`config.mk`:
```
export PLATFORM = asap7
export DESIGN_NAME = ps2_key_decoder
export DESIGN_NICKNAME = d
export VERILOG_FILES = /design/src/rtl/ps2_key_decoder.sv
export SDC_FILE = /design/constraint.sdc
export NUM_CORES = 1
export LEC_CHECK = 0
export ABC_AREA = 1
export BUFFER_PORTS_ARGS = -buffer_cell BUFx4_ASAP7_75t_R
export CORE_ASPECT_RATIO = 1.25
export CORE_MARGIN = 2
export CORE_UTILIZATION = 44
export CORNER = BC
export CTS_CLUSTER_DIAMETER = 40
export DETAILED_ROUTE_END_ITERATION = 16
export PLACE_DENSITY = 0.64
export SLEW_MARGIN = 20
export SYNTH_ARGS = -nofsm -noshare
export SYNTH_HDL_FRONTEND = slang
export SYNTH_SLANG_ARGS = --single-unit
```
`constraint.sdc`:
```
# times in ps, capacitances in fF
create_clock -name clk -period 240 [get_ports clk]
set_input_delay 48 -clock clk [delete_from_list [all_inputs] [get_ports clk]]
set_output_delay 48 -clock clk [all_outputs]
set_load 1 [all_outputs]
```
`src/rtl/ps2_key_decoder.sv`:
```
// ps2_key_decoder
//   Turns the PS/2 set-2 scancode byte stream into per-key held/press/release
//   signals for eight game keys. Tracks F0 (break) and E0 (extended) prefixes,
//   suppresses typematic repeats, flushes held keys on keyboard self-test (AA)
//   and abandons a stale prefix after TIMEOUT_CYCLES idle cycles.
// Ports
//   clk          system clock, rising edge
//   rst          synchronous active-high reset
//   keycode      receiver word {previous byte, current byte}; only [7:0] used
//   oflag        one-cycle strobe, keycode[7:0] valid this cycle
//   key_held     level per key: 0 left, 1 right, 2 up, 3 down,
//                4 space, 5 enter, 6 esc, 7 P
//   key_press    one-cycle pulse on a genuine make
//   key_release  one-cycle pulse on a break of a held key
module ps2_key_decoder #(
  parameter int unsigned TIMEOUT_CYCLES = 2_000_000
) (
  input  logic        clk,
  input  logic        rst,
  input  logic [15:0] keycode,
  input  logic        oflag,
  output logic [7:0]  key_held,
  output logic [7:0]  key_press,
  output logic [7:0]  key_release
);

  localparam int unsigned CW = $clog2(TIMEOUT_CYCLES + 1);
  localparam logic [CW-1:0] TO_LIMIT = CW'(TIMEOUT_CYCLES);

  typedef enum logic [1:0] {
    S_IDLE,
    S_BRK,
    S_EXT,
    S_EXT_BRK
  } state_t;

  state_t        r_state;
  logic [CW-1:0] r_cnt;
  logic [7:0]    r_held;
  logic [7:0]    r_press;
  logic [7:0]    r_release;

  logic [7:0] w_byte;
  logic       w_ext;
  logic       w_brk;
  logic [7:0] w_mask;
  logic       w_unused;

  assign w_byte   = keycode[7:0];
  assign w_unused = ^keycode[15:8];

  assign w_ext = (r_state == S_EXT) || (r_state == S_EXT_BRK);
  assign w_brk = (r_state == S_BRK) || (r_state == S_EXT_BRK);

  // Extended flag is part of the match, so keypad codes sharing the low
  // byte with the arrow keys (and E0-prefixed 29 etc.) stay unmapped.
  always_comb begin
    w_mask = '0;
    case ({w_ext, w_byte})
      {1'b1, 8'h6B}: w_mask = 8'h01;
      {1'b1, 8'h74}: w_mask = 8'h02;
      {1'b1, 8'h75}: w_mask = 8'h04;
      {1'b1, 8'h72}: w_mask = 8'h08;
      {1'b0, 8'h29}: w_mask = 8'h10;
      {1'b0, 8'h5A}: w_mask = 8'h20;
      {1'b0, 8'h76}: w_mask = 8'h40;
      {1'b0, 8'h4D}: w_mask = 8'h80;
      default:       w_mask = '0;
    endcase
  end

  always_ff @(posedge clk) begin
    if (rst) begin
      r_state   <= S_IDLE;
      r_cnt     <= '0;
      r_held    <= '0;
      r_press   <= '0;
      r_release <= '0;
    end else begin
      r_press   <= '0;
      r_release <= '0;
      if (oflag) begin
        // A byte always beats a timeout firing in the same cycle.
        r_cnt <= '0;
        case (w_byte)
          8'hF0: begin
            if (r_state == S_IDLE)     r_state <= S_BRK;
            else if (r_state == S_EXT) r_state <= S_EXT_BRK;
          end
          8'hE0: begin
            if (r_state == S_IDLE)     r_state <= S_EXT;
            else if (r_state == S_BRK) r_state <= S_EXT_BRK;
          end
          default: begin
            r_state <= S_IDLE;
            if ((r_state == S_IDLE) && (w_byte == 8'hAA)) begin
              // Hot-plug: every key still down is reported as released.
              r_held    <= '0;
              r_release <= r_held;
            end else if (w_brk) begin
              if ((r_held & w_mask) != '0) begin
                r_held    <= r_held & ~w_mask;
                r_release <= w_mask;
              end
            end else if ((w_mask != '0) && ((r_held & w_mask) == '0)) begin
              r_held  <= r_held | w_mask;
              r_press <= w_mask;
            end
          end
        endcase
      end else if (r_state != S_IDLE) begin
        if (r_cnt == TO_LIMIT) begin
          r_state <= S_IDLE;
          r_cnt   <= '0;
        end else begin
          r_cnt <= r_cnt + 1'b1;
        end
      end else begin
        r_cnt <= '0;
      end
    end
  end

  assign key_held    = r_held;
  assign key_press   = r_press;
  assign key_release = r_release;

endmodule

```
=== Word-level counts from Yosys, hierarchy flattened ===
Cells that the tools add are included.
Widths: inputs -> output; s select.

* Bits in registers: 47
* Input bits: 19
* Output and inout port bits: 24
* Word-level logic and storage cells: 66

* $add $sub $neg: 1
* Eq/ne operators: 18
* Mux-type cells: 16
* Bitwise operators: 8
* Reductions and logical operators: 18

{| class="wikitable"
|+ Operators with widths
! cell !! number
|-
| $pmux 8 s8 || 1
|-
| $mux 8 || 7
|-
| $eq 9x9->1 const B || 4
|-
| $eq 9x7->1 const B || 3
|-
| $eq 8x8->1 const B || 3
|-
| $add 21x1->21 const B || 1
|-
| $eq 21x21->1 const B || 1
|-
| $and 8x8->8 || 2
|-
| $reduce_bool 8->1 || 2
|-
| $mux 2 || 7
|-
| $eq 9x6->1 const B || 1
|-
| $logic_not 8->1 || 1
|-
| $ne 4x4->1 const B || 2
|-
| $not 8->8 || 1
|-
| $or 8x8->8 || 1
|-
| $reduce_and 4->1 || 2
|-
| $reduce_or 4->1 || 2
|-
| $reduce_or 7->1 || 1
|-
| $reduce_bool 2->1 || 3
|-
| $eq 2x2->1 const B || 2
|-
| $not 1->1 || 4
|-
| $pmux 2 s2 || 1
|-
| $ne 3x1->1 const B || 1
|-
| $reduce_bool 3->1 || 1
|-
| other kinds (5) || 7
|}

=== Longest topological paths before layout ===
Gate-level depths: netlist of run 1.

* Depth after elaboration: 10
* Depth in mapped cells: 12
* Depth with buffers taken out: 12

=== Least setup slack after synthesis of run 1 ===
Ideal clock, no wire load.

* Path type: input to register
* From: input port keycode[6]
* To: register r_press[0] (netlist: key_press[0])
* Setup time: 15.1 ps
* Data arrival time: 218.2 ps
* Required time: 224.9 ps
* Slack: 6.8 ps
* Stages: 10
* Path buffers: 1
* Cell sequence: BUFx6f NAND2x2 NOR2x2 NAND3x1 NOR2x1 NOR2x1 NAND2x1 NOR2x1 AND4x1 AND2x2

* Cells in the longest elaborated chain, start to end: 7
* Elaborated cells between the ends (all ways): 19
* Those cells by class: eq/ne (11); mux (1); bitwise (2); reduce/logical (5)

{| class="wikitable"
|+ Ends and longest elaborated chain
! element !! line !! RTL
|-
| from (decl) || 20 || <nowiki>input logic [15:0] keycode,</nowiki>
|-
| $eq 9x7->1 (tied with other cells) || 59 || <nowiki>case ({w_ext, w_byte})</nowiki>
|-
| $pmux 8 s8 || 59 ||
|-
| $and 8x8->8 || 105 || <nowiki>end else if ((w_mask != '0) && ((r_held & w_mask) == '0)) begin</nowiki>
|-
| $logic_not 8->1 || 105 ||
|-
| $logic_and 1x1->1 || 105 ||
|-
| $not 1->1 (no line) || -- ||
|-
| $reduce_or 7->1 (no line) || -- ||
|-
| to (signal assigned) || 107 || <nowiki>r_press <= w_mask;</nowiki>
|-
| to (decl) || 40 || <nowiki>logic [7:0] r_press;</nowiki>
|}

Parallel ways exist; a longest one is shown, timed or not.
A chain may end at the register's enable or synchronous reset.

=== Final worst setup path of run 1 ===
* From: register r_state[1]
* To: register r_press[0] (netlist: key_press[0])

* Cells in the longest elaborated chain, start to end: 9
* Elaborated cells between the ends (all ways): 22
* Those cells by class: eq/ne (11); mux (1); bitwise (2); reduce/logical (8)

{| class="wikitable"
|+ Ends and longest elaborated chain
! element !! line !! RTL
|-
| from (decl) || 37 || <nowiki>state_t r_state;</nowiki>
|-
| from (signal assigned) || 74 || <nowiki>r_state <= S_IDLE;</nowiki>
|-
| from (signal assigned) || 87 || <nowiki>if (r_state == S_IDLE) r_state <= S_BRK;</nowiki>
|-
| from (signal assigned) || 88 || <nowiki>else if (r_state == S_EXT) r_state <= S_EXT_BRK;</nowiki>
|-
| $eq 2x2->1 (on tied branches) || 52, 53 ||
|-
| $logic_or 1x1->1 || 52 || <nowiki>assign w_ext = (r_state == S_EXT) || (r_state == S_EXT_BRK);</nowiki>
|-
| $eq 9x7->1 (tied with other cells) || 59 ||
|-
| $pmux 8 s8 || 59 ||
|-
| $and 8x8->8 || 105 ||
|-
| $logic_not 8->1 || 105 ||
|-
| $logic_and 1x1->1 || 105 ||
|-
| $not 1->1 (no line) || -- ||
|-
| $reduce_or 7->1 (no line) || -- ||
|}

Parallel ways exist; a longest one is shown, timed or not.

==> implementation parameters, run 1 <==
Parameter                              Value

Synthesis
  Synthesized net count    approximately 430
  Flip-flop and latch count after synthesis    between 40 and 50
  Synth unique cells    28
  Synth warn    1
  Post-synthesis sequential area ratio    ~29%
  Post-synthesis instance total    roughly 400
  Summed instance area of the synthesized netlist    around 48 sq um
  Main synth FF type    DFFHQNx1_ASAP7_75t_R
  Proportion of synthesized flip-flops having asynchronous set or reset    0%
  Average cell area after synthesis    roughly 0.12 sq um

Timing
  Hold slack    21.1 ps
  Final Hold Violating Endpoints    0
  Maximum clock frequency    4490 MHz
  Min cycle time layout    223 ps
  Maximum clock skew at final layout    between 4 and 5 ps
  # setup viols final    0
  Max-slew headroom at the worst pin    between 80% and 90%
  Part of the cycle the worst path needs    92.9%
  Worst Max-Slew Pin Slew    ~44 ps
  RSZ-0062 raised after global routing    false
  Setup Total Neg Slack    0 ps
  Number of pins exceeding their max-slew limit in the final report    0

Placed design
  Number of port buffers    34
  Routability congestion estimate from global placement    0.563
  Detailed placement HPWL    around 780 um
  Placed insts    about 570

Detailed routing
  Top routing layer used    M5
  Vias    ~3300
  Final routed DRC violation total    0
  Count of nets left with antenna violations after detail routing    0
  Ratio of routed vias to standard cells    between 5 and 6
  M4 wire length    52 um
  WL final    885 um
  DR WL/cell    about 1.5 um
  Total routed wire length on the M2 layer    350 um
  First-pass DRT Iterations    4
  Total M3 wirelength after detailed routing    between 400 and 500 um
  Number of DRC violations after detailed-routing iteration 0    49

Floorplan
  Effective utilization at floorplan    roughly 46%
  Total core area    105 sq um
  Die Height    ~16 um
  Row count    42
  Die Area    between 200 and 250 sq um
  Number of ports placed on the die boundary    43
  Die span in x    roughly 13 um

Outcome
  Outcome    finished clean

Clock tree
  CTS root buffer    BUFx4_ASAP7_75t_R
  Post-CTS Hold Fix Bufs    0
  Clock network latency to the later pin of the worst-skew pair    between 40 and 50 ps
  Post-CTS Setup Repair Bufs    0
  Post-CTS Resized    0
  Worst-path clk slew    between 15 and 20 ps
  Max H-tree Level    2
  Maximum buffer depth of the clock tree    2
  Inserted Clock Buffers    5
  Clock Sink Count    47
  Clock tree from TritonCTS    built

Global routing
  Total GRT Usage    5.38%
  Vias in the first global route    about 3300
  First-pass GRT wire length    between 1000 and 1500 um
  Aggregate global routing overflow    0
  Pin count of the biggest net entering global routing    14

Finish
  Layout Nets    ~500
  ANT cells    0
  Final instance count without filler cells    ~570
  Area growth from synthesis to layout    21.7%
  Fraction of layout instances using a drive strength above 1    between 30% and 40%

Power and ir drop
  Pleak    about 38 nW
  Worst supply voltage drop on vdd    0.00316 V
  Total power divided by cell area    just over 9000 nW/um^2

Setup path
  Required arrival time at the worst endpoint    ~270 ps
  Critical Path End Type    flop
  Setup crit start kind    flop
  Worst reg2reg path depth    10
  CP cell instances    BUFx6f -> AND3x1 -> INVx1 -> NOR2x2 -> NOR2x2 -> NAND2x1 -> NOR2x2 -> INVx2 -> AND4x1 -> AND2x2
  Worst path most repeated cell    NOR2x2_ASAP7_75t_R
  Critical path buffer and inverter count    3
  Maximum fanout along the worst path    11
  Slowest cell delay on critical path    ~40 ps
  Arrival time of data at the critical path endpoint    ~260 ps
  Worst path top cell family by delay    simple AND/OR/NAND/NOR gates
  Path length in cells of the critical path    10
  Category of the critical setup timing path    reg2reg
  Library cell contributing the largest single delay on the critical path    DFFHQNx1_ASAP7_75t_R

Job
  Max Cap Violations    0

Min path
  Hold/Removal Path Class    in2reg
  Worst Hold Depth    2
## power by group
part / internal (W) / total [W] / switching [W]
combinational: 0.0000251 / 0.0000627 / 0.0000375
clock: 0.0000887 / 0.000180 / 0.0000908
sequential: 0.000293 / 0.000293 / 0.0000000190
## cells in the mapped netlist, types with 2 or more instances
library cell,count,area (sq um)
INVx1_ASAP7_75t_R,59,2.58
NOR2x1_ASAP7_75t_R,50,4.37
DFFHQNx1_ASAP7_75t_R,47,13.7
NAND2x1_ASAP7_75t_R,43,3.76
AND3x1_ASAP7_75t_R,25,2.19
AOI21x1_ASAP7_75t_R,22,2.57
NAND3x1_ASAP7_75t_R,22,3.53
AND2x2_ASAP7_75t_R,20,1.75
OAI21x1_ASAP7_75t_R,18,2.10
NOR3x1_ASAP7_75t_R,17,2.73
AO21x1_ASAP7_75t_R,13,1.14
INVx2_ASAP7_75t_R,13,0.758
AND4x1_ASAP7_75t_R,8,0.816
NAND2x2_ASAP7_75t_R,8,1.17
NOR2x2_ASAP7_75t_R,7,1.02
OA21x2_ASAP7_75t_R,7,0.714
BUFx2_ASAP7_75t_R,6,0.437
INVx3_ASAP7_75t_R,4,0.292
OR4x1_ASAP7_75t_R,4,0.408
BUFx4f_ASAP7_75t_R,3,0.350
OR3x1_ASAP7_75t_R,3,0.262
BUFx3_ASAP7_75t_R,2,0.175
BUFx6f_ASAP7_75t_R,2,0.292
OR2x2_ASAP7_75t_R,2,0.175
OR5x1_ASAP7_75t_R,2,0.233
## stage by stage
| step | worst slack [ps] | power [W] | util [%] | instance area, sq um |
|---|---|---|---|---|
| 2_1_floorplan | 6.75 | 0.000347 | - | 48.1 |
| 3_3_place_gp | -5.46 | 0.000368 | 54.7 | 57.6 |
| 3_5_place_dp | -8.17 | 0.000368 | 54.7 | 57.6 |
| 4_1_cts | 16.6 | 0.000539 | 55.6 | 58.5 |
| 5_1_grt | 8.94 | 0.000550 | 55.6 | 58.5 |
| 6_report | 17.0 | 0.000536 | 55.6 | 58.5 |
## worst register-to-register path, stage by stage (launching register included)
cell,delay (ps)
DFFHQNx1_ASAP7_75t_R,41
BUFx6f_ASAP7_75t_R,19
AND3x1_ASAP7_75t_R,28
INVx1_ASAP7_75t_R,15
NOR2x2_ASAP7_75t_R,13
NOR2x2_ASAP7_75t_R,10
NAND2x1_ASAP7_75t_R,12
NOR2x2_ASAP7_75t_R,13
INVx2_ASAP7_75t_R,8
AND4x1_ASAP7_75t_R,37
AND2x2_ASAP7_75t_R,19
## cell type report
type,count,area [sq um]
fillers,613,46.8
flip-flops and latches,47,13.7
multi-input cells,274,29.5
well taps,84,2.45
clock buffers,8,0.889
repair buffers,84,8.37
inverters,76,3.63
## logic make-up (layout without fill, tap and decap cells)
group | count (synthesis) | after routing | synth area share, %
AND/OR/NAND/NOR | 213 | 213 | 47.5
buffers and inverters | 89 | 168 | 10.2
AO/OA/AOI/OAI | 60 | 60 | 13.6
flip-flops | 47 | 47 | 28.5
XOR/XNOR | 1 | 1 | 0.334
## sequential cells by signal, indices dropped and copies added (netlist names)
name and flops:
key_release 8, r_cnt 21, r_state 2, key_held 8, key_press 8
## layer usage
layer  track usage (%)  vias up
M5                1.64        0
M4                1.54       20
M3                11.7      114
M2                11.0     1690
M6                   0        0
M1                   -     1456
M7                   0        -
## path summary, 6_finish.rpt
path | from | slack, ps | end
worst max-delay path | r_state[1] | 17 | key_press[0]
worst min-delay path | rst | 21 | r_state[1]
worst max register to register | r_state[1] | 17 | key_press[0]
worst min register to register | r_cnt[17] | 37 | r_cnt[17]
## cell usage in the layout, fill, tap and decap left out, types with 9 or more instances in the layout
master / instances
AND2x2_ASAP7_75t_R: 20
AND3x1_ASAP7_75t_R: 25
AO21x1_ASAP7_75t_R: 13
AOI21x1_ASAP7_75t_R: 22
BUFx3_ASAP7_75t_R: 41
BUFx4_ASAP7_75t_R: 39
BUFx6f_ASAP7_75t_R: 9
DFFHQNx1_ASAP7_75t_R: 47
INVx1_ASAP7_75t_R: 59
INVx2_ASAP7_75t_R: 13
NAND2x1_ASAP7_75t_R: 43
NAND3x1_ASAP7_75t_R: 22
NOR2x1_ASAP7_75t_R: 50
NOR3x1_ASAP7_75t_R: 17
OAI21x1_ASAP7_75t_R: 18
Note: power is estimated with default switching activity, not from simulation.
==> run 2, diff against run 1 <==
--- a/config.mk
+++ b/config.mk
@@ -5,7 +5,6 @@
 export SDC_FILE = /design/constraint.sdc
 export NUM_CORES = 1
 export LEC_CHECK = 0
-export ABC_AREA = 1
 export BUFFER_PORTS_ARGS = -buffer_cell BUFx4_ASAP7_75t_R
 export CORE_ASPECT_RATIO = 1.25
 export CORE_MARGIN = 2
@@ -13,7 +12,7 @@
 export CORNER = BC
 export CTS_CLUSTER_DIAMETER = 40
 export DETAILED_ROUTE_END_ITERATION = 16
-export PLACE_DENSITY = 0.64
+export PLACE_DENSITY = 0.65
 export SLEW_MARGIN = 20
 export SYNTH_ARGS = -nofsm -noshare
 export SYNTH_HDL_FRONTEND = slang
==> run 2 against run 1 <==
Combinational power increased by 45%. Non-clock buffer count grew 15. Flip-flop and latch count is the same. Die area shrank 17%. Largest cell class unchanged. Area after synthesis fell by 23%. Total power grew 17%. Critical path depth is 3 lower. Setup slack lost 20 ps. The run now ends with negative setup slack unresolved. Register-to-register slack lost 20 ps. Clock power is 19% higher. Clock-buffer cell count stayed put. Via count shrank 9.7%.
==> implementation parameters, run 2 <==
Parameter                              Value

Clock tree
  Max H-tree Level    2 (unchanged)
  CTS root buffer    BUFx2_ASAP7_75t_R (was BUFx4_ASAP7_75t_R)
  Inserted Clock Buffers    5 (unchanged)
  Worst-path clk slew    33 ps (was 19 ps)
  Clock tree from TritonCTS    built (unchanged)
  Clock network latency to the later pin of the worst-skew pair    43 ps (was 44 ps)
  Clock Sink Count    47 (unchanged)
  Maximum buffer depth of the clock tree    2 (unchanged)

Finish
  Most used cells in the layout excluding fill and tap cells    BUFx3_ASAP7_75t_R, DFFHQNx1_ASAP7_75t_R, INVx1_ASAP7_75t_R, BUFx4_ASAP7_75t_R, AND3x1_ASAP7_75t_R (was INVx1_ASAP7_75t_R, NOR2x1_ASAP7_75t_R, DFFHQNx1_ASAP7_75t_R, NAND2x1_ASAP7_75t_R, BUFx3_ASAP7_75t_R)
  Max FFs per register    21 (unchanged)
  Layout Nets    416 (was 507)
  Fillers    466 (was 613)
  ANT cells    0 (unchanged)
  Area growth from synthesis to layout    32.1% (was 21.7%)
  Most frequent standard cell in the layout excluding fill and tap cells    BUFx3_ASAP7_75t_R (was INVx1_ASAP7_75t_R)
  Fraction of layout instances using a drive strength above 1    39.9% (was 31.7%)
  Largest register by flop count    r_cnt (unchanged)
  Design Area, Final    49.1 sq um (was 58.5 sq um)

Timing
  # setup viols final    1 (was 0)
  Maximum clock frequency    4120 MHz (was 4490 MHz)
  Worst Max-Slew Pin Slew    49.1 ps (was 43.8 ps)
  Max-slew headroom at the worst pin    84.7% (was 86.3%)
  Part of the cycle the worst path needs    101% (was 92.9%)
  Final Hold Violating Endpoints    0 (unchanged)
  Hold slack    28.1 ps (was 21.1 ps)
  Maximum clock skew at final layout    5.17 ps (was 4.08 ps)
  Setup Total Neg Slack    -2.49 ps (was 0 ps)
  Min cycle time layout    242 ps (was 223 ps)
  Number of pins exceeding their max-slew limit in the final report    0 (unchanged)
  Setup ws final    -2.49 ps (was 17.0 ps)
  RSZ-0062 raised after global routing    true (was false)

Floorplan
  Number of ports placed on the die boundary    43 (unchanged)
  Die span in x    12.2 um (was 13.4 um)
  Total core area    81.5 sq um (was 105 sq um)
  Effective utilization at floorplan    45.6% (was 45.7%)
  Row count    37 (was 42)
  Die Height    14.3 um (was 15.7 um)
  Die Area    174 sq um (was 209 sq um)

Synthesis
  Library cell occupying the most area in the post-synthesis netlist    DFFHQNx1_ASAP7_75t_R (unchanged)
  Synthesized net count    323 (was 429)
  Area share of the largest cell type after synthesis    36.9% (was 28.5%)
  Main area contributors after synthesis    DFFHQNx1_ASAP7_75t_R, AND3x1_ASAP7_75t_R, INVx1_ASAP7_75t_R (was DFFHQNx1_ASAP7_75t_R, NOR2x1_ASAP7_75t_R, NAND2x1_ASAP7_75t_R)
  Synth warn    1 (unchanged)
  Top-count cell post-synth    DFFHQNx1_ASAP7_75t_R (was INVx1_ASAP7_75t_R)
  Flip-flop and latch count after synthesis    47 (unchanged)
  Average cell area after synthesis    0.122 sq um (was 0.117 sq um)
  Proportion of synthesized flip-flops having asynchronous set or reset    0% (unchanged)
  Post-synthesis instance total    304 (was 410)
  Post-synthesis sequential area ratio    36.9% (was 28.5%)
  Main synth FF type    DFFHQNx1_ASAP7_75t_R (unchanged)
  Summed instance area of the synthesized netlist    37.2 sq um (was 48.1 sq um)
  Synth unique cells    37 (was 28)
  Commonest cells in the synthesized netlist    DFFHQNx1_ASAP7_75t_R, INVx1_ASAP7_75t_R, AND3x1_ASAP7_75t_R (was INVx1_ASAP7_75t_R, NOR2x1_ASAP7_75t_R, DFFHQNx1_ASAP7_75t_R)

Detailed routing
  Count of nets left with antenna violations after detail routing    0 (unchanged)
  Final routed DRC violation total    0 (unchanged)
  DR WL/cell    1.66 um (was 1.54 um)
  Vias    2963 (was 3280)
  First-pass DRT Iterations    4 (unchanged)
  WL final    782 um (was 885 um)
  Ratio of routed vias to standard cells    6.28 (was 5.72)
  Number of DRC violations after detailed-routing iteration 0    56 (was 49)

Placed design
  Total placed instance area    47.6 sq um (was 57.6 sq um)
  Number of port buffers    34 (unchanged)
  Routability congestion estimate from global placement    0.539 (was 0.563)
  Detailed placement HPWL    648 um (was 782 um)
  Worst slack, placed    -18.4 ps (was -8.17 ps)

Power and ir drop
  Part of the power in the clock network    34.3% (was 33.5%)
  Sw Share    24.1% (was 24.0%)
  Internal power consumption    0.000476 W (was 0.000407 W)
  Share of power burned in registers    51.2% (was 54.8%)
  Power dissipated by switching net loads    0.000151 W (was 0.000128 W)
  Pwr Total    0.000627 W (was 0.000536 W)
  Worst supply voltage drop on vdd    0.00435 V (was 0.00316 V)
  Relative contribution of combinational cells to total power    14.5% (was 11.7%)
  Pleak    34.8 nW (was 38.0 nW)
  Total power divided by cell area    12800 nW/um^2 (was 9150 nW/um^2)

Outcome
  Outcome    finished, violations left (was finished clean)
  Violated checks    negative setup slack

Global routing
  Pin count of the biggest net entering global routing    15 (was 14)
  Total GRT Usage    5.61% (was 5.38%)
  Aggregate global routing overflow    0 (unchanged)
  Vias in the first global route    2906 (was 3286)
  First-pass GRT wire length    1310 um (was 1490 um)

Setup path
  Maximum fanout along the worst path    4 (was 11)
  Worst reg2reg path endpoint    r_cnt[19] (was key_press[0])
  Arrival time of data at the critical path endpoint    277 ps (was 257 ps)
  Beginning of the worst register-to-register path    r_cnt[3] (was r_state[1])
  Worst-case register-to-register setup slack    -2 ps (was 17 ps)
  Worst reg2reg path depth    7 (was 10)
  Critical Path End Type    flop (unchanged)
  Category of the critical setup timing path    reg2reg (unchanged)
  Required arrival time at the worst endpoint    274 ps (about the same)
  Setup crit start kind    flop (unchanged)

Min path
  Worst Hold Depth    2 (unchanged)
  Worst Hold Endpoint    r_state[0] (was r_state[1])
  Hold/Removal Path Class    in2reg (unchanged)
  Start point of the worst hold path    rst (unchanged)

Job
  Max Cap Violations    0 (unchanged)
[run 2: changes by cell type after synthesis, moves of 16 or more]
cell / previous run / this run
NAND2x1_ASAP7_75t_R: 43 / 20
NOR3x1_ASAP7_75t_R: 17 / 0
INVx1_ASAP7_75t_R: 59 / 43
NOR2x1_ASAP7_75t_R: 50 / 17
NAND3x1_ASAP7_75t_R: 22 / 3
AOI21x1_ASAP7_75t_R: 22 / 6
[run 2: timing repair]
item | CTS | global route
endpoints found under the setup margin | 2 | 17
resized for setup | 0 | 1
pin swaps | 5 | 3
hold buffers | 0 | 0
setup buffers | 1 | 3
[run 2: power by group through the flow]
stage | Sequential (W) | Combinational, W | Clock [W]
finish | 0.000321 | 0.0000908 | 0.000215
floorplan | 0.000331 | 0.0000514 | 0
global placement | 0.000333 | 0.0000902 | 0
detailed placement | 0.000333 | 0.0000908 | 0
global route | 0.000322 | 0.0000950 | 0.000226
CTS | 0.000321 | 0.0000911 | 0.000218
[run 2: logic make-up after synthesis]
family	share of synthesized area, %
AO/OA/AOI/OAI	14.7
XOR/XNOR	1.30
buffers and inverters	8.40
flip-flops	36.9
AND/OR/NAND/NOR	38.7
[run 2: area by class of cell]
cell class / instances / area, sq um / area share [%]
tap: 74 / 2.16 / 4.40
multi-input combinational: 199 / 20.6 / 42.0
clock buffer: 8 / 1.11 / 2.26
inverter: 45 / 2.10 / 4.28
sequential: 47 / 13.7 / 27.9
timing repair buffer: 99 / 9.39 / 19.1
[run 2: critical path, stage by stage (launching register included)]
cell and delay [ps]:
DFFHQNx1_ASAP7_75t_R 43, OR5x2_ASAP7_75t_R 40, OR5x1_ASAP7_75t_R 36, OR3x2_ASAP7_75t_R 28, OR3x2_ASAP7_75t_R 28, OR2x6_ASAP7_75t_R 21
XOR2x2_ASAP7_75t_R 23, AND2x2_ASAP7_75t_R 14
[run 2: how the worst max path moves through the flow]
stage                           from          end  slack (ps)  cells after the start
final                       r_cnt[3]    r_cnt[19]          -2                      7
after global routing        r_cnt[3]    r_cnt[19]          -6                      7
after global placement    keycode[7]  key_held[3]         -16                      9
after floorplan             r_cnt[0]    r_cnt[19]         -24                      7
after CTS                   r_cnt[3]    r_cnt[19]          -5                      7
after detailed placement  keycode[7]  key_held[7]         -18                      9
[run 2: routing by layer]
metal	vias to the layer above	wire (um)	GRT usage [%]	part of all wire [%]
M7	-	0	0	0
M6	0	0	0	0
M5	0	16	1.43	2.0
M4	28	60	1.98	7.7
M3	126	414	12.3	53
M2	1562	290	11.3	37
M1	1247	-	-	-
[run 2: per-stage QoR]
stage	cells	util (%)
3_5_place_dp	460	58.4
5_1_grt	472	60.2
4_1_cts	469	59.9
3_3_place_gp	460	58.4
6_report	472	60.2
2_1_floorplan	304	-
==> run 3, diff against run 2 <==
--- a/config.mk
+++ b/config.mk
@@ -12,7 +12,8 @@
 export CORNER = BC
 export CTS_CLUSTER_DIAMETER = 40
 export DETAILED_ROUTE_END_ITERATION = 16
-export PLACE_DENSITY = 0.65
+export MAX_ROUTING_LAYER = M5
+export PLACE_DENSITY = 0.63
 export SLEW_MARGIN = 20
 export SYNTH_ARGS = -nofsm -noshare
 export SYNTH_HDL_FRONTEND = slang
==> constraint.sdc (replaced) <==
# times in ps, capacitances in fF
create_clock -name clk -period 300 [get_ports clk]
set_input_delay 60 -clock clk [delete_from_list [all_inputs] [get_ports clk]]
set_output_delay 60 -clock clk [all_outputs]
set_load 1 [all_outputs]
==> run 3 against run 2 <==
The flow now finishes without violations. Non-clock buffer count down 57. Total power down 30%. Clock skew down 0.32 ps. Sequential power down 20%. First-iteration DRC count up 46%. Flip-flop and latch count unchanged. Setup slack better by 31 ps. Hold slack better by 10 ps. Clock-buffer cell count down 2. Critical endpoint unchanged.
==> implementation parameters, run 3 (same netlist as run 2, synthesis figures left out) <==
Parameter                              Value

Outcome
  Outcome    finished clean (was finished, violations left)

Power and ir drop
  Pwr Total    0.000437 W (was 0.000627 W)
  Internal power consumption    0.000314 W (was 0.000476 W)
  Power dissipated by switching net loads    0.000123 W (was 0.000151 W)
  Part of the power in the clock network    27.3% (was 34.3%)
  Relative contribution of combinational cells to total power    14.0% (was 14.5%)
  Sw Share    28.1% (was 24.1%)
  Share of power burned in registers    58.8% (was 51.2%)
  Total power divided by cell area    10200 nW/um^2 (was 12800 nW/um^2)
  Pleak    27.1 nW (was 34.8 nW)
  Worst supply voltage drop on vdd    0.00283 V (was 0.00435 V)

Placed design
  Total placed instance area    42.4 sq um (was 47.6 sq um)
  Worst slack, placed    14.3 ps (was -18.4 ps)
  Detailed placement HPWL    570 um (was 648 um)
  Routability congestion estimate from global placement    0.584 (was 0.539)
  Number of port buffers    34 (unchanged)

Clock tree
  Post-CTS Resized    0 (unchanged)
  Clock tree from TritonCTS    built (unchanged)
  Inserted Clock Buffers    5 (unchanged)
  Clock Sink Count    47 (unchanged)
  Worst-path clk slew    34 ps (was 33 ps)
  CTS root buffer    BUFx2_ASAP7_75t_R (unchanged)
  Max H-tree Level    2 (unchanged)
  Clock network latency to the later pin of the worst-skew pair    43 ps (about the same)
  Maximum buffer depth of the clock tree    2 (unchanged)
  Post-CTS Setup Repair Bufs    0 (was 1)
  Post-CTS Hold Fix Bufs    0 (unchanged)

Global routing
  First-pass GRT wire length    1180 um (was 1310 um)
  Pin count of the biggest net entering global routing    22 (was 15)
  Total GRT Usage    6.63% (was 5.61%)
  Aggregate global routing overflow    0 (unchanged)
  Vias in the first global route    2506 (was 2906)

Setup path
  Setup crit start kind    flop (unchanged)
  Worst-case register-to-register setup slack    29 ps (was -2 ps)
  Required arrival time at the worst endpoint    335 ps (was 274 ps)
  Maximum fanout along the worst path    5 (was 4)
  Critical Path End Type    flop (unchanged)
  Worst path most repeated cell    OR3x2_ASAP7_75t_R (unchanged)
  Slowest cell delay on critical path    50 ps (was 43 ps)
  CP cell instances    OR5x2 -> OR5x1 -> OR3x2 -> OR3x2 -> OR2x6 -> XOR2x2 -> AND2x2 (unchanged)
  Library cell contributing the largest single delay on the critical path    DFFHQNx1_ASAP7_75t_R (unchanged)
  Category of the critical setup timing path    reg2reg (unchanged)
  Arrival time of data at the critical path endpoint    306 ps (was 277 ps)

Timing
  Maximum clock skew at final layout    4.85 ps (was 5.17 ps)
  # setup viols final    0 (was 1)
  Worst Max-Slew Pin Slew    112 ps (was 49.1 ps)
  Max-slew headroom at the worst pin    65.0% (was 84.7%)
  Part of the cycle the worst path needs    90.4% (was 101%)
  Maximum clock frequency    3690 MHz (was 4120 MHz)
  Setup Total Neg Slack    0 ps (was -2.49 ps)
  Hold slack    38.5 ps (was 28.1 ps)
  RSZ-0062 raised after global routing    false (was true)
  Final Hold Violating Endpoints    0 (unchanged)
  Number of pins exceeding their max-slew limit in the final report    0 (unchanged)
  Setup ws final    28.9 ps (was -2.49 ps)
  Min cycle time layout    271 ps (was 242 ps)

Finish
  Layout Nets    359 (was 416)
  Most frequent standard cell in the layout excluding fill and tap cells    DFFHQNx1_ASAP7_75t_R (was BUFx3_ASAP7_75t_R)
  Fillers    467 (was 466)
  Max FFs per register    21 (unchanged)
  ANT cells    0 (unchanged)
  Largest register by flop count    r_cnt (unchanged)
  Fraction of layout instances using a drive strength above 1    28.2% (was 39.9%)
  Area growth from synthesis to layout    15.9% (was 32.1%)
  Design Area, Final    43.0 sq um (was 49.1 sq um)
  Most used cells in the layout excluding fill and tap cells    DFFHQNx1_ASAP7_75t_R, INVx1_ASAP7_75t_R, BUFx4_ASAP7_75t_R, AND3x1_ASAP7_75t_R, AND2x2_ASAP7_75t_R (was BUFx3_ASAP7_75t_R, DFFHQNx1_ASAP7_75t_R, INVx1_ASAP7_75t_R, BUFx4_ASAP7_75t_R, AND3x1_ASAP7_75t_R)

Detailed routing
  Ratio of routed vias to standard cells    6.58 (was 6.28)
  Count of nets left with antenna violations after detail routing    0 (unchanged)
  WL final    738 um (was 782 um)
  Final routed DRC violation total    0 (unchanged)
  Vias    2730 (was 2963)
  DR WL/cell    1.78 um (was 1.66 um)
  First-pass DRT Iterations    3 (was 4)
  Number of DRC violations after detailed-routing iteration 0    82 (was 56)

Floorplan
  Row count    37 (unchanged)
  Die span in x    12.2 um (unchanged)
  Die Height    14.3 um (unchanged)
  Total core area    81.5 sq um (unchanged)
  Effective utilization at floorplan    45.6% (unchanged)
  Number of ports placed on the die boundary    43 (unchanged)
  Die Area    174 sq um (unchanged)

Min path
  Hold/Removal Path Class    in2reg (unchanged)

Job
  Max Cap Violations    0 (unchanged)
==> run 3: power groups by stage <==
| stage | combinational, W | sequential [W] | clock, W |
|---|---|---|---|
| 2_1_floorplan | 0.0000391 | 0.000265 | 0 |
| 3_3_place_gp | 0.0000611 | 0.000266 | 0 |
| 3_5_place_dp | 0.0000612 | 0.000266 | 0 |
| 4_1_cts | 0.0000614 | 0.000257 | 0.000121 |
| 5_1_grt | 0.0000642 | 0.000258 | 0.000128 |
| 6_report | 0.0000610 | 0.000257 | 0.000119 |
==> run 3: critical path: cells and delay by family, from the launching register on <==
kind	cells	cell delay [ps]
xor+xnor	1	24
simple gates	6	188
flops	1	50
==> run 3: path summary, 6_finish.rpt <==
kind,from,end,depth (start not counted)
worst min-delay path,rst,r_state[0],2
worst min register to register,r_cnt[4],r_cnt[4],2
worst max register to register,r_cnt[3],r_cnt[19],7
worst max-delay path,r_cnt[3],r_cnt[19],7
==> run 3: layout make-up <==
cell class	count	area (sq um)	area share [%]
repair buffers	42	4.17	9.69
clock buffers	6	0.481	1.12
clock inverters	2	0.190	0.440
flip-flops and latches	47	13.7	31.8
inverters	45	2.01	4.67
well taps	74	2.16	5.01
multi-input cells	199	20.3	47.2
==> run 3: per-stage QoR <==
step                      util, %  cells
after global routing         52.8    415
after CTS                    52.8    415
after global placement       52.0    407
after detailed placement     52.0    407
final                        52.8    415
after floorplan                 -    304
==> run 3: layer usage <==
| metal | global-route usage [%] | wire length (um) | vias up |
|---|---|---|---|
| M4 | 1.87 | 67 | 23 |
| M7 | - | 0 | - |
| M2 | 11.4 | 293 | 1447 |
| M5 | 1.66 | 25 | 0 |
| M6 | - | 0 | 0 |
| M1 | - | - | 1133 |
| M3 | 9.85 | 352 | 127 |
